===== src/rtl/tdm_demux_pkg.sv =====
// rtl/tdm_demux_pkg.sv - shared types and helpers for the TDM receive demux
//
// Purpose: channel and holding-register enums plus the counter width helper
//          used by tdm_demux and tdm_demux_chan.
// Ports:   none (package).

package tdm_demux_pkg;

    typedef enum logic {
        CH_A = 1'b0,
        CH_B = 1'b1
    } ch_e;

    typedef enum logic {
        HOLD_EMPTY = 1'b0,
        HOLD_FULL  = 1'b1
    } hold_e;

    // Bits needed for a counter running 0..width-1 (width >= 2).
    function automatic int cnt_w(input int width);
        return $clog2(width);
    endfunction

endpackage


===== src/rtl/tdm_demux_if.sv =====
// rtl/tdm_demux_if.sv - serial link input and per-channel word outputs
//
// Purpose: bundles the serial input side (din/din_valid/sel/sync/ovf_clr)
//          and the two per-channel valid/ready word streams.
// Ports:   master - the link/consumer side (drives din, din_valid, sel, sync,
//                   ovf_clr, a_ready, b_ready)
//          slave  - the demux (drives a_data/a_valid/a_ovf, b_data/b_valid/b_ovf)

interface tdm_demux_if #(
    parameter int WIDTH = 8
);
    logic             din;
    logic             din_valid;
    logic             sel;
    logic             sync;
    logic             ovf_clr;

    logic [WIDTH-1:0] a_data;
    logic             a_valid;
    logic             a_ready;
    logic             a_ovf;

    logic [WIDTH-1:0] b_data;
    logic             b_valid;
    logic             b_ready;
    logic             b_ovf;

    modport master (
        output din, din_valid, sel, sync, ovf_clr, a_ready, b_ready,
        input  a_data, a_valid, a_ovf, b_data, b_valid, b_ovf
    );

    modport slave (
        input  din, din_valid, sel, sync, ovf_clr, a_ready, b_ready,
        output a_data, a_valid, a_ovf, b_data, b_valid, b_ovf
    );

endinterface


===== src/rtl/tdm_demux_chan.sv =====
// rtl/tdm_demux_chan.sv - one channel: bit assembler, holding reg, overflow flag
//
// Purpose: shifts qualified bits in MSB first, hands each completed word to a
//          1-entry holding register presented as a valid/ready output, and
//          flags words dropped because the holding register was still full.
// Ports:   clk, rst           - clock, synchronous active-high reset
//          bit_en, din        - take din as the next bit of this channel
//          sync               - restart word alignment (counter to 0)
//          ovf_clr            - clear the sticky overflow flag
//          ready              - consumer accepts data when valid & ready
//          data, valid, ovf   - held word, word present, sticky drop flag

module tdm_demux_chan
    import tdm_demux_pkg::*;
#(
    parameter int WIDTH = 8
) (
    input  logic             clk,
    input  logic             rst,
    input  logic             bit_en,
    input  logic             din,
    input  logic             sync,
    input  logic             ovf_clr,
    input  logic             ready,
    output logic [WIDTH-1:0] data,
    output logic             valid,
    output logic             ovf
);

    localparam int             CW   = cnt_w(WIDTH);
    localparam logic [CW-1:0]  LAST = CW'(WIDTH - 1);

    // Only WIDTH-1 bits of history are ever needed; the last bit comes from din.
    logic [WIDTH-2:0] shreg;
    logic [CW-1:0]    cnt;

    logic [WIDTH-2:0] shreg_eff;
    logic [CW-1:0]    cnt_eff;
    logic [WIDTH-1:0] word;
    logic             done;

    hold_e            state;
    hold_e            state_nxt;
    logic             load;
    logic             ovf_set;

    // sync discards the partial word before the current bit is applied, so a
    // bit arriving with sync becomes bit 0 of the new word.
    always_comb begin
        shreg_eff = sync ? '0 : shreg;
        cnt_eff   = sync ? '0 : cnt;
        word      = {shreg_eff, din};
        done      = bit_en && (cnt_eff == LAST);
    end

    always_ff @(posedge clk) begin
        if (rst) begin
            shreg <= '0;
            cnt   <= '0;
        end else if (bit_en) begin
            shreg <= word[WIDTH-2:0];
            cnt   <= done ? '0 : cnt_eff + CW'(1);
        end else if (sync) begin
            shreg <= '0;
            cnt   <= '0;
        end
    end

    // Holding register: a completion in the same cycle as an accept replaces
    // the word without a bubble; without an accept the new word is dropped.
    always_comb begin
        state_nxt = state;
        load      = 1'b0;
        ovf_set   = 1'b0;
        case (state)
            HOLD_EMPTY: begin
                if (done) begin
                    state_nxt = HOLD_FULL;
                    load      = 1'b1;
                end
            end
            HOLD_FULL: begin
                if (done) begin
                    if (ready) begin
                        load = 1'b1;
                    end else begin
                        ovf_set = 1'b1;
                    end
                end else if (ready) begin
                    state_nxt = HOLD_EMPTY;
                end
            end
            default: state_nxt = HOLD_EMPTY;
        endcase
    end

    always_ff @(posedge clk) begin
        if (rst) begin
            state <= HOLD_EMPTY;
            data  <= '0;
        end else begin
            state <= state_nxt;
            if (load) begin
                data <= word;
            end
        end
    end

    // A drop in the same cycle as ovf_clr leaves the flag set.
    always_ff @(posedge clk) begin
        if (rst) begin
            ovf <= 1'b0;
        end else if (ovf_set) begin
            ovf <= 1'b1;
        end else if (ovf_clr) begin
            ovf <= 1'b0;
        end
    end

    assign valid = (state == HOLD_FULL);

endmodule


===== src/rtl/tdm_demux.sv =====
// rtl/tdm_demux.sv - 2:1 TDM receive demux, serial bits to per-channel words
//
// Purpose: decodes sel to steer each qualified serial bit to channel A or B
//          and assembles WIDTH-bit words (MSB first) per channel.
// Ports:   clk  - clock, all logic on the rising edge
//          rst  - synchronous active-high reset
//          bus  - tdm_demux_if slave: serial input, sync/ovf_clr controls,
//                 channel A and B valid/ready word outputs with overflow flags

module tdm_demux
    import tdm_demux_pkg::*;
#(
    parameter int WIDTH = 8
) (
    input  logic         clk,
    input  logic         rst,
    tdm_demux_if.slave   bus
);

    logic bit_en_a;
    logic bit_en_b;

    always_comb begin
        bit_en_a = bus.din_valid && (ch_e'(bus.sel) == CH_A);
        bit_en_b = bus.din_valid && (ch_e'(bus.sel) == CH_B);
    end

    tdm_demux_chan #(.WIDTH(WIDTH)) u_chan_a (
        .clk     (clk),
        .rst     (rst),
        .bit_en  (bit_en_a),
        .din     (bus.din),
        .sync    (bus.sync),
        .ovf_clr (bus.ovf_clr),
        .ready   (bus.a_ready),
        .data    (bus.a_data),
        .valid   (bus.a_valid),
        .ovf     (bus.a_ovf)
    );

    tdm_demux_chan #(.WIDTH(WIDTH)) u_chan_b (
        .clk     (clk),
        .rst     (rst),
        .bit_en  (bit_en_b),
        .din     (bus.din),
        .sync    (bus.sync),
        .ovf_clr (bus.ovf_clr),
        .ready   (bus.b_ready),
        .data    (bus.b_data),
        .valid   (bus.b_valid),
        .ovf     (bus.b_ovf)
    );

endmodule


===== src/flat_wrapper.sv =====
// flat-port wrapper written by rule: the top's interface ports become plain ports
module tdm_demux_flat import tdm_demux_pkg::*;
#(
    parameter int WIDTH = 8
)
  (clk, rst, bus_din, bus_din_valid, bus_sel, bus_sync, bus_ovf_clr, bus_a_ready, bus_b_ready, bus_a_data, bus_a_valid, bus_a_ovf, bus_b_data, bus_b_valid, bus_b_ovf);
  tdm_demux_if #(.WIDTH(WIDTH)) bus_i ();
  input  logic clk;
  input  logic rst;
  input wire logic [$bits(bus_i.din)-1:0] bus_din;
  input wire logic [$bits(bus_i.din_valid)-1:0] bus_din_valid;
  input wire logic [$bits(bus_i.sel)-1:0] bus_sel;
  input wire logic [$bits(bus_i.sync)-1:0] bus_sync;
  input wire logic [$bits(bus_i.ovf_clr)-1:0] bus_ovf_clr;
  input wire logic [$bits(bus_i.a_ready)-1:0] bus_a_ready;
  input wire logic [$bits(bus_i.b_ready)-1:0] bus_b_ready;
  output wire logic [$bits(bus_i.a_data)-1:0] bus_a_data;
  output wire logic [$bits(bus_i.a_valid)-1:0] bus_a_valid;
  output wire logic [$bits(bus_i.a_ovf)-1:0] bus_a_ovf;
  output wire logic [$bits(bus_i.b_data)-1:0] bus_b_data;
  output wire logic [$bits(bus_i.b_valid)-1:0] bus_b_valid;
  output wire logic [$bits(bus_i.b_ovf)-1:0] bus_b_ovf;
  assign bus_i.din = bus_din;
  assign bus_i.din_valid = bus_din_valid;
  assign bus_i.sel = bus_sel;
  assign bus_i.sync = bus_sync;
  assign bus_i.ovf_clr = bus_ovf_clr;
  assign bus_i.a_ready = bus_a_ready;
  assign bus_i.b_ready = bus_b_ready;
  assign bus_a_data = bus_i.a_data;
  assign bus_a_valid = bus_i.a_valid;
  assign bus_a_ovf = bus_i.a_ovf;
  assign bus_b_data = bus_i.b_data;
  assign bus_b_valid = bus_i.b_valid;
  assign bus_b_ovf = bus_i.b_ovf;
  tdm_demux #(.WIDTH(WIDTH)) u_core (.clk(clk), .rst(rst), .bus(bus_i));
endmodule

===== config.mk =====
export PLATFORM = asap7
export DESIGN_NAME = tdm_demux_flat
export DESIGN_NICKNAME = d
export VERILOG_FILES = /design/src/rtl/tdm_demux_pkg.sv /design/src/rtl/tdm_demux_if.sv /design/src/rtl/tdm_demux_chan.sv /design/src/rtl/tdm_demux.sv /design/src/flat_wrapper.sv
export SDC_FILE = /design/constraint.sdc
export NUM_CORES = 1
export LEC_CHECK = 0
export ABC_CLOCK_PERIOD_IN_PS = 365
export BUFFER_PORTS_ARGS = -buffer_cell BUFx2_ASAP7_75t_R
export CORE_MARGIN = 1
export CORE_UTILIZATION = 46
export CORNER = BC
export DETAILED_ROUTE_END_ITERATION = 6
export PLACE_DENSITY = 0.66
export RECOVER_POWER = 25
export SLEW_MARGIN = 15
export SYNTH_ARGS = -nofsm -noshare
export SYNTH_HDL_FRONTEND = slang
export SYNTH_HIERARCHICAL = 1
export SYNTH_MINIMUM_KEEP_SIZE = 0
export SYNTH_SLANG_ARGS = --single-unit

===== constraint.sdc =====
# times in ps, capacitances in fF
create_clock -name clk -period 365 [get_ports clk]
set_input_delay 0 -clock clk [delete_from_list [all_inputs] [get_ports clk]]
set_output_delay 0 -clock clk [all_outputs]
set_load 0.5 [all_outputs]

===== asap7_excerpts/config.mk =====
# Some lines of asap7/config.mk
# The design's config.mk overrides what is set with ?=.
export DONT_USE_CELLS          = *x1p*_ASAP7* *xp*_ASAP7*
export DONT_USE_CELLS          += SDF* ICG*
export IO_PLACER_H             ?= M4
export IO_PLACER_V             ?= M5
export MIN_ROUTING_LAYER       ?= M2
export MIN_CLK_ROUTING_LAYER   ?= M4
export MAX_ROUTING_LAYER       ?= M7

===== asap7_excerpts/tech.lef =====
# Some lines of asap7/lef/asap7_tech_1x_201209.lef
LAYER M1
  TYPE ROUTING ;
  DIRECTION VERTICAL ;
  PITCH 0.036 ;
  WIDTH 0.018 ;
END M1
LAYER M2
  TYPE ROUTING ;
  DIRECTION HORIZONTAL ;
  WIDTH 0.018 ;
  PITCH 0.045 0.036 ;
END M2
LAYER M3
  TYPE ROUTING ;
  DIRECTION VERTICAL ;
  PITCH 0.036 ;
  WIDTH 0.018 ;
END M3
LAYER M4
  TYPE ROUTING ;
  DIRECTION HORIZONTAL ;
  PITCH 0.048 ;
  WIDTH 0.024 ;
END M4
LAYER M5
  TYPE ROUTING ;
  DIRECTION VERTICAL ;
  PITCH 0.048 ;
  WIDTH 0.024 ;
END M5
LAYER M6
  TYPE ROUTING ;
  DIRECTION HORIZONTAL ;
  PITCH 0.064 ;
  WIDTH 0.032 ;
END M6
LAYER M7
  TYPE ROUTING ;
  DIRECTION VERTICAL ;
  PITCH 0.064 ;
  WIDTH 0.032 ;
  TYPE ROUTING ;
  DIRECTION VERTICAL ;
END M7
# Some lines of asap7/lef/asap7sc7p5t_28_R_1x_220121a.lef
SITE asap7sc7p5t
  CLASS CORE ;
  SIZE 0.054 BY 0.270 ;
END asap7sc7p5t

===== asap7_excerpts/setRC.tcl =====
# Some lines of asap7/setRC.tcl
# Resistance in kohm and capacitance in fF, per um of wire. Final timing uses extracted values instead.
set_layer_rc -layer M2 -resistance 4.62311E-02 -capacitance 1.84542E-01
set_layer_rc -layer M3 -resistance 3.63251E-02 -capacitance 1.53955E-01
set_layer_rc -layer M4 -resistance 2.03083E-02 -capacitance 1.89434E-01
set_layer_rc -layer M5 -resistance 1.93005E-02 -capacitance 1.71593E-01
set_layer_rc -layer M6 -resistance 1.18619E-02 -capacitance 1.76146E-01
set_layer_rc -layer M7 -resistance 1.25311E-02 -capacitance 1.47030E-01
set_wire_rc -signal -resistance 3.23151E-02 -capacitance 1.73323E-01
set_wire_rc -clock -resistance 5.13971E-02 -capacitance 1.44549E-01

===== asap7_excerpts/cells.lib =====
/* Excerpt of the cell library that the flow read, with its values unchanged. It holds, for a
   selection of cell families, the type with the most total area after synthesis of run 1. Some
   cells of the worst setup path after synthesis of run 1 are included. Some of that path's arcs
   have their delay table, with only the index points near the path's slews and loads. Units and
   nominal conditions, the same in each file, are given once. Everything else is left out. */
/* asap7/lib/NLDM/asap7sc7p5t_INVBUF_RVT_FF_nldm_220122.lib.gz */
library (asap7sc7p5t_INVBUF_RVT_FF_nldm_211120) {
  delay_model : table_lookup;
  capacitive_load_unit (1,ff);
  leakage_power_unit : "1pW";
  time_unit : "1ps";
  voltage_unit : "1V";
  nom_temperature : 0;
  nom_voltage : 0.77;
  operating_conditions (PVT_0P77V_0C) {
    process : 1;
    temperature : 0;
    voltage : 0.77;
  }
  lu_table_template (delay_template_7x7_x1) {
    variable_1 : input_net_transition;
    variable_2 : total_output_net_capacitance;
  }
  cell (BUFx3_ASAP7_75t_R) {
    area : 0.08748;
    pin (Y) {
      direction : output;
      function : "A";
      timing () {
        related_pin : "A";
        timing_sense : positive_unate;
        timing_type : combinational;
        cell_fall (delay_template_7x7_x1) {
          index_1 ("10, 20");
          index_2 ("2.88, 5.76");
          values ( \
            "15.4008, 18.1104", \
            "18.4813, 21.196" \
          );
        }
      }
    }
    pin (A) {
      direction : input;
      capacitance : 0.693513;
    }
  }
  cell (INVx1_ASAP7_75t_R) {
    area : 0.04374;
    leakage_power () {
      value : 32.6162;
    }
    pin (Y) {
      direction : output;
      function : "!A";
    }
    pin (A) {
      direction : input;
      capacitance : 0.683716;
    }
  }
}
/* asap7/lib/NLDM/asap7sc7p5t_OA_RVT_FF_nldm_211120.lib.gz */
library (asap7sc7p5t_OA_RVT_FF_nldm_211120) {
  cell (OA211x2_ASAP7_75t_R) {
    area : 0.11664;
    leakage_power () {
      value : 109.87;
    }
    pin (Y) {
      direction : output;
      function : "(A1 * B * C) + (A2 * B * C)";
    }
    pin (A1) {
      direction : input;
      capacitance : 0.541166;
    }
    pin (A2) {
      direction : input;
      capacitance : 0.570419;
    }
    pin (B) {
      direction : input;
      capacitance : 0.437017;
    }
    pin (C) {
      direction : input;
      capacitance : 0.447261;
    }
  }
}
/* asap7/lib/NLDM/asap7sc7p5t_SIMPLE_RVT_FF_nldm_211120.lib.gz */
library (asap7sc7p5t_SIMPLE_RVT_FF_nldm_250407) {
  lu_table_template (delay_template_7x7) {
    variable_1 : input_net_transition;
    variable_2 : total_output_net_capacitance;
  }
  cell (NAND2x1_ASAP7_75t_R) {
    area : 0.08748;
    cell_leakage_power : 73.0228;
    leakage_power () {
      value : 73.0228;
    }
    pin (Y) {
      direction : output;
      function : "(!A) + (!B)";
      timing () {
        related_pin : "A";
        timing_sense : negative_unate;
        timing_type : combinational;
        cell_rise (delay_template_7x7) {
          index_1 ("5, 10, 20");
          index_2 ("0.72, 1.44, 2.88");
          values ( \
            "7.75494, 9.7572, 13.6493", \
            "9.39398, 11.4082, 15.3268", \
            "12.2943, 14.6909, 18.764" \
          );
        }
      }
    }
    pin (A) {
      direction : input;
      capacitance : 1.07898;
    }
    pin (B) {
      direction : input;
      capacitance : 1.08055;
    }
  }
  cell (OR3x1_ASAP7_75t_R) {
    area : 0.08748;
    cell_leakage_power : 72.8067;
    leakage_power () {
      value : 72.8067;
    }
    pin (Y) {
      direction : output;
      function : "(A) + (B) + (C)";
    }
    pin (A) {
      direction : input;
      capacitance : 0.653695;
    }
    pin (B) {
      direction : input;
      capacitance : 0.613187;
    }
    pin (C) {
      direction : input;
      capacitance : 0.646268;
    }
  }
  cell (OR4x1_ASAP7_75t_R) {
    area : 0.10206;
    pin (Y) {
      direction : output;
      function : "(A) + (B) + (C) + (D)";
      timing () {
        related_pin : "D";
        timing_sense : positive_unate;
        timing_type : combinational;
        cell_fall (delay_template_7x7) {
          index_1 ("10, 20");
          index_2 ("0.72, 1.44, 2.88");
          values ( \
            "26.2724, 29.148, 33.85", \
            "27.7786, 30.6621, 35.3639" \
          );
        }
      }
    }
    pin (A) {
      direction : input;
      capacitance : 0.65693;
    }
    pin (B) {
      direction : input;
      capacitance : 0.613645;
    }
    pin (C) {
      direction : input;
      capacitance : 0.612334;
    }
    pin (D) {
      direction : input;
      capacitance : 0.630443;
    }
  }
}
/* asap7/lib/NLDM/asap7sc7p5t_SEQ_RVT_FF_nldm_220123.lib */
library (asap7sc7p5t_SEQ_RVT_FF_nldm_220123) {
  lu_table_template (delay_template_7x7) {
    variable_1 : input_net_transition;
    variable_2 : total_output_net_capacitance;
  }
  cell (DFFHQNx1_ASAP7_75t_R) {
    area : 0.2916;
    leakage_power () {
      value : 150.698;
    }
    pin (QN) {
      direction : output;
      function : "IQN";
      timing () {
        related_pin : "CLK";
        timing_sense : non_unate;
        timing_type : rising_edge;
        cell_fall (delay_template_7x7) {
          index_1 ("5, 10");
          index_2 ("1.44, 2.88, 5.76");
          values ( \
            "35.789, 41.5655, 50.4255", \
            "37.3171, 43.095, 51.954" \
          );
        }
      }
    }
    pin (CLK) {
      direction : input;
      capacitance : 0.52201;
    }
    pin (D) {
      direction : input;
      capacitance : 0.62135;
    }
    ff (IQN,IQNN) {
      clocked_on : "CLK";
      next_state : "!D";
    }
  }
}

Cells and area after synthesis of run 1, for the excerpt's cell types
{ "synth_cells_by_type": {"columns": ["cell", "count", "total_area_um2"], "rows": [
  ["DFFHQNx1", 40, 11.664],
  ["NAND2x1", 28, 2.449],
  ["OR3x1", 20, 1.750],
  ["OA211x2", 14, 1.633],
  ["OR4x1", 14, 1.429],
  ["INVx1", 32, 1.400],
  ["BUFx3", 2, 0.175],
  ["types not in the excerpt (14)", 53, 5.045],
  ["all cells", 203, 25.544]
]} }

Slew, load and delay along the worst setup path after synthesis of run 1
OpenSTA, ideal clock, no wires.
{ "synth_launch": {"kind": "reg-to-reg", "launch_clock_arrival_ps": 0.0} }
{ "synth_arcs": {"columns": ["cell", "pins", "edge_in_out", "input_transition_ps", "load_cap_fF", "cell_delay_ps"], "rows": [
  ["DFFHQNx1", "CLK -> QN", "rise -> fall", 0.0, 2.66, 39.2],
  ["OR2x2", "A -> Y", "fall -> fall", 23.6, 1.66, 21.0],
  ["OR5x1", "E -> Y", "fall -> fall", 8.8, 0.69, 32.0],
  ["BUFx3", "A -> Y", "fall -> fall", 11.3, 4.98, 17.8],
  ["OR4x1", "D -> Y", "fall -> fall", 11.6, 1.05, 27.8],
  ["NAND2x1", "A -> Y", "fall -> rise", 11.7, 0.62, 9.6]
]} }
{ "synth_capture": {"arrival_ps": 147.4, "required_time_ps": 349.6, "slack_ps": 202.2} }

==> flow_metrics.py, run 1 <==
metrics = {
    "status": {
        "status": "completed",
    },
    "grt": {
        "gr-total-overflow": 0,
        "grt_max_degree": 37,
        "grt_pass1_vias": 1606,
        "grt.total_usage_pct": 6.16,
        "grt_pass1_wl_um": 705,
    },
    "timing": {
        "post-route-period-util_pct": 47.3,
        "hold_violations": 0,
        "rsz0062_at_grt": "no",
        "hold_slack_ps": 3.73,
        "finalClockSkew_ps": 3.73,
        "period_minus_slack_ps": 173,
        "slew_violations": 0,
        "maxSlewHeadroom_pct": 67.6,
        "setup_viol": 0,
        "max_freq_ghz": 5.80,
        "worst_pin_slew_ps": 104,
        "tns_ps": 0,
    },
    "job": {
        "maxCapViolCount": 0,
    },
    "floorplan": {
        "die_w_um": 9.45,
        "rows": 27,
        "die-area_sq_um": 89.3,
        "core_area_sq_um": 53.9,
        "start_util_pct": 47.4,
        "fp.dieH_um": 9.45,
        "ios": 29,
    },
    "yosys": {
        "yosys.area_share.simple_pct": 32.5,
        "yosysTopAreaCell": "DFFHQNx1",
        "yosysSeqAreaShare_pct": 45.7,
        "synth.yosys.warnings": 35,
        "syn_area_sq_um": 25.5,
        "synth-compound-area-share_pct": 11.4,
        "ys_top_cells_by_area": "DFFHQNx1 (46%), NAND2x1 (9.6%), OR3x1 (6.8%)",
        "syn_avg_cell_area_sq_um": 0.126,
        "async_flop_share_pct": 0,
        "synth_fa_ha_area_share_pct": 0,
        "syn_nets": 212,
        "synth_xor_area_share_pct": 1.26,
        "synth_cells": 203,
        "synth_common_cells": "DFFHQNx1 (40), INVx1 (32), NAND2x1 (28), OR3x1 (20)",
        "yosysMostFrequentCell": "DFFHQNx1",
        "yosysTopAreaCellShare_pct": 45.7,
        "ys.flop_type": "DFFHQNx1",
        "synth-seq-cells": 40,
        "synth.distinct_cells": 21,
        "synth_comb_area_leader": "simple AND/OR/NAND/NOR gates",
    },
    "layout": {
        "num-nets-final": 254,
        "final_util_pct": 56.7,
        "stdcell_area_sq_um": 30.6,
        "insertedDiodeCount": 0,
        "area_growth_syn_to_layout_pct": 19.7,
        "drive_gt1_share_pct": 35.0,
        "fillers": 288,
    },
    "detailed_routing": {
        "vias": 1727,
        "route.detailed.drc": 0,
        "drt_first_pass_iters": 3,
        "drt-initial-drc-count": 36,
        "routed_wl_um": 425,
        "postRouteAntennaNets": 0,
        "wl_per_cell_um": 1.42,
        "viasPerCell": 5.76,
    },
    "worst_setup_path": {
        "worstPathCellList": "OR2x2, OR5x1, OR4x1, NAND2x1",
        "critPathLaunchType": "flip-flop",
        "crit_cells": 4,
        "path_class": "reg -> reg",
        "crit_family": "simple AND/OR/NAND/NOR gates",
        "arrival_ps": 203,
        "cpPeakStageDelay_ps": 50,
        "slowest_stage": "OR5x1",
        "worstPathMaxFanout": 8,
        "cp_num_buf_inv": 0,
        "crit_required_ps": 396,
        "crit_path_end_kind": "flip-flop",
        "r2r_cells": 4,
        "reg2reg_slack_ps": 192,
    },
    "worst_hold_path": {
        "holdPathStages": 5,
        "hold_path_class": "in -> reg",
    },
    "cts": {
        "insertion_delay_ps": 39,
        "htree_levels": 2,
        "cts.clk_slew.worst_paths_ps": 28,
        "clkSinkCount": 40,
        "root_buffer": "BUFx2",
        "cts_buffers": 5,
        "clockBufferDepth": 2,
        "cts_tree": "done",
        "cts_resized": 0,
    },
    "place": {
        "hpwl_um": 284,
        "place_area_sq_um": 28.4,
        "portBuffers": 28,
        "place_congestion": 0.513,
    },
    "pwr": {
        "p_per_area_nw_per_um2": 10100,
        "power_leakage_nw": 18.7,
        "power_mw": 0.309,
        "ir_drop_mv": 2.37,
    },
}
==> where the power goes <==
part	switching [mW]	internal, mW
clock	0.0547	0.0621
sequential	0.00235	0.167
combinational	0.0135	0.00896
total	0.0706	0.238
==> cell usage in the layout (no fill, tap or decap) <==
cell type,n
OR5x1,2
INVx2,3
AND2x2,3
OAI21x1,2
OR2x2,6
OA211x2,14
OR4x1,14
BUFx2,50
BUFx12,2
AND5x1,4
XOR2x2,2
OR3x1,20
AOI21x1,4
AO21x1,2
INVx1,32
AND3x1,2
NAND2x1,28
NOR2x1,10
OA21x2,4
AND2x4,1
DFFHQNx1,40
BUFx4f,1
==> routing by layer <==
metal | track usage (%) | part of all wire, % | wire [um]
M2 | 14.7 | 45 | 193
M3 | 10.5 | 42 | 177
M4 | 3.01 | 10 | 43
M5 | 2.08 | 2.4 | 10
M6 | 0 | 0 | 0
M7 | 0 | 0 | 0
==> cells by family (layout without fill, tap and decap cells) <==
group | count (synthesis) | after routing
compound gates | 26 | 26
simple gates | 90 | 90
xor+xnor | 2 | 2
buf+inv | 45 | 88
flops | 40 | 40
==> worst reg2reg max path: stages (launching register included) <==
cell and delay [ps]:
DFFHQNx1 48, OR2x2 22, OR5x1 50, OR4x1 33, NAND2x1 11
==> repair_timing <==
item,in CTS,in global routing
hold endpoints to repair,9,0
endpoints found under the setup margin,0,0
setup buffers,0,0
hold buffers,17,0
==> stage by stage <==
stage | std cells | worst slack [ps]
4_1_cts | 300 | 193
3_5_place_dp | 275 | 188
5_1_grt | 300 | 188
3_3_place_gp | 275 | 188
6_report | 300 | 192
2_1_floorplan | 203 | 202
==> sequential cells by signal, summed over array words and instances (netlist names), 3 cells and up <==
name	cells
u_core/u_chan_a/cnt	3
u_core/u_chan_b/data	8
u_core/u_chan_a/shreg	7
u_core/u_chan_b/cnt	3
u_core/u_chan_a/data	8
u_core/u_chan_b/shreg	7
==> cell type report <==
cell class	instances	area, sq um	area share [%]
timing repair buffer	45	3.28	10.7
tap	54	1.57	5.15
multi-input combinational	118	11.5	37.8
clock buffer	8	0.948	3.10
inverter	35	1.57	5.15
sequential	40	11.7	38.1
==> worst paths after layout <==
check	from	end
worst max-delay path	u_core/u_chan_b/cnt[2]	u_core/u_chan_b/data[1]
worst min register to register	u_core/u_chan_a/shreg[3]	u_core/u_chan_a/data[4]
worst min-delay path	bus_ovf_clr	u_core/u_chan_a/ovf
worst max register to register	u_core/u_chan_b/cnt[2]	u_core/u_chan_b/data[1]
No activity file was read; power rests on OpenSTA's default activity.
==> run 2: changes to the inputs <==
--- a/config.mk
+++ b/config.mk
@@ -5,7 +5,7 @@
 export SDC_FILE = /design/constraint.sdc
 export NUM_CORES = 1
 export LEC_CHECK = 0
-export ABC_CLOCK_PERIOD_IN_PS = 365
+export ABC_CLOCK_PERIOD_IN_PS = 180
 export BUFFER_PORTS_ARGS = -buffer_cell BUFx2_ASAP7_75t_R
 export CORE_MARGIN = 1
 export CORE_UTILIZATION = 46
==> constraint.sdc (replaced) <==
# times in ps, capacitances in fF
create_clock -name clk -period 180 [get_ports clk]
set_input_delay 0 -clock clk [delete_from_list [all_inputs] [get_ports clk]]
set_output_delay 0 -clock clk [all_outputs]
set_load 0.5 [all_outputs]
==> flow_metrics.py, run 2 (synthesis gave the netlist of run 1 again) <==
metrics = {
    "grt": {
        "m2_usage_pct": 14.8,
        "top_usage_layer": "M2",
        "grt_pass1_vias": 1758,
        "grt.total_usage_pct": 6.26,
        "grt_pass1_wl_um": 727,
        "grt_util_m3_pct": 11.1,
        "grt_use_m4_pct": 3.05,
        "grt_max_degree": 23,
        "gr-total-overflow": 0,
    },
    "timing": {
        "tns_ps": 0,
        "hold_violations": 0,
        "worst_pin_slew_ps": 59.2,
        "post-route-period-util_pct": 92.5,
        "maxSlewHeadroom_pct": 81.5,
        "finalClockSkew_ps": 4.64,
        "max_freq_ghz": 6.00,
        "slew_violations": 0,
        "rsz0062_at_grt": "no",
        "setup_viol": 0,
        "period_minus_slack_ps": 167,
    },
    "cts": {
        "clockBufferDepth": 2,
        "postCtsSetupRepairBufs": 0,
        "root_buffer": "BUFx2",
        "htree_levels": 2,
        "cts_buffers": 5,
        "cts.clk_slew.worst_paths_ps": 29,
        "insertion_delay_ps": 40,
        "cts_hold_buf": 13,
        "clkSinkCount": 40,
        "cts_tree": "done",
        "cts_resized": 0,
    },
    "layout": {
        "final_common_cell": "BUFx2",
        "top_regs": "u_core/u_chan_a/data (8), u_core/u_chan_b/data (8)",
        "insertedDiodeCount": 0,
        "stdcell_count": 304,
        "area_growth_syn_to_layout_pct": 20.5,
        "final_cell_mix": "BUFx2 (48), DFFHQNx1 (40), INVx1 (32), NAND2x1 (28), OR3x1 (20)",
        "num-nets-final": 258,
        "drive_gt1_share_pct": 36.0,
        "multi_input_area_sq_um": 11.5,
        "fillers": 330,
        "register_area_sq_um": 11.7,
    },
    "place": {
        "place_congestion": 0.532,
        "hpwl_um": 301,
        "portBuffers": 28,
        "dp.cells": 283,
    },
    "worst_setup_path": {
        "critPathLaunchType": "flip-flop",
        "reg2reg_slack_ps": 13,
        "r2r_cells": 4,
        "arrival_ps": 197,
        "crit_required_ps": 210,
        "cpPeakStageDelay_ps": 51,
        "slowest_stage": "OR5x1",
        "path_class": "reg -> reg",
        "r2r_end": "u_core/u_chan_a/data[1]",
        "worstPathCellList": "NOR2x1, OR5x1, OR4x1, NAND2x1",
        "worstPathMaxFanout": 8,
        "r2r-start": "u_core/u_chan_a/valid",
        "crit_path_end_kind": "flip-flop",
    },
    "pwr": {
        "power_leakage_nw": 18.9,
        "p_per_area_nw_per_um2": 19100,
        "ir_drop_mv": 4.30,
    },
    "detailed_routing": {
        "drt_first_pass_iters": 4,
        "viasPerCell": 5.77,
        "drt-initial-drc-count": 49,
        "route.detailed.drc": 0,
        "postRouteAntennaNets": 0,
        "routed_wl_um": 431,
        "vias": 1755,
        "wl_per_cell_um": 1.42,
    },
    "floorplan": {
        "die_w_um": 9.45,
        "fp.dieH_um": 9.45,
        "rows": 27,
        "start_util_pct": 47.4,
        "ios": 29,
        "die-area_sq_um": 89.3,
        "core_area_sq_um": 53.9,
    },
    "worst_hold_path": {
        "hold_path_class": "in -> reg",
        "holdPathStages": 5,
        "holdCritStartpoint": "bus_ovf_clr",
        "whs_endpoint": "u_core/u_chan_a/ovf",
    },
    "job": {
        "maxCapViolCount": 0,
    },
    "status": {
        "status": "completed",
    },
}
==> run 2: cell count changes in the layout (fill, tap and decap cells not counted), sizes merged <==
cell | before | now
INV | 35 | 36
BUF | 53 | 56
==> run 2: worst max-delay path by stage <==
stage / start / to
finish: u_core/u_chan_a/valid / u_core/u_chan_a/data[1]
global placement: u_core/u_chan_b/valid / u_core/u_chan_b/data[0]
floorplan: u_core/u_chan_a/cnt[2] / u_core/u_chan_a/data[1]
CTS: u_core/u_chan_a/valid / u_core/u_chan_a/data[1]
detailed placement: u_core/u_chan_a/valid / u_core/u_chan_a/data[0]
global route: u_core/u_chan_a/valid / u_core/u_chan_a/data[1]
==> run 2: area by class of cell <==
| cell class | count | share of cell area [%] |
|---|---|---|
| Clock inverter | 1 | 0.237 |
| Inverter | 35 | 5.12 |
| Tap cell | 54 | 5.12 |
| Sequential cell | 40 | 37.9 |
| Multi-Input combinational cell | 118 | 37.5 |
| Timing Repair Buffer | 49 | 11.9 |
| Clock buffer | 7 | 2.18 |
==> run 2: power by group <==
part / internal (mW) / switching, mW
sequential: 0.339 / 0.00460
clock: 0.0853 / 0.113
combinational: 0.0192 / 0.0277
==> run 2: metal layers <==
| layer | vias up | routed length [um] |
|---|---|---|
| M1 | 763 | - |
| M2 | 917 | 191 |
| M3 | 64 | 189 |
| M4 | 11 | 41 |
| M5 | 0 | 9 |
| M6 | 0 | 0 |
| M7 | - | 0 |
==> run 2: critical path: cells and delay by family (launching register included) <==
kind,cells,cell delay [ps]
flip-flops,1,47
AND/OR/NAND/NOR,4,109
==> run 2: metrics by stage <==
step / total power [mW] / setup WS (ps) / utilization [%] / area [sq um] / hold WS (ps)
2_1_floorplan: 0.388 / 17.2 / - / 25.5 / 5.17
3_3_place_gp: 0.398 / 17.4 / 54.0 / 29.1 / 24.0
3_5_place_dp: 0.399 / 15.3 / 54.0 / 29.1 / 23.9
4_1_cts: 0.591 / 15.3 / 57.1 / 30.8 / 1.54
5_1_grt: 0.602 / 8.26 / 57.1 / 30.8 / 0.843
6_report: 0.588 / 13.5 / 57.1 / 30.8 / 1.55
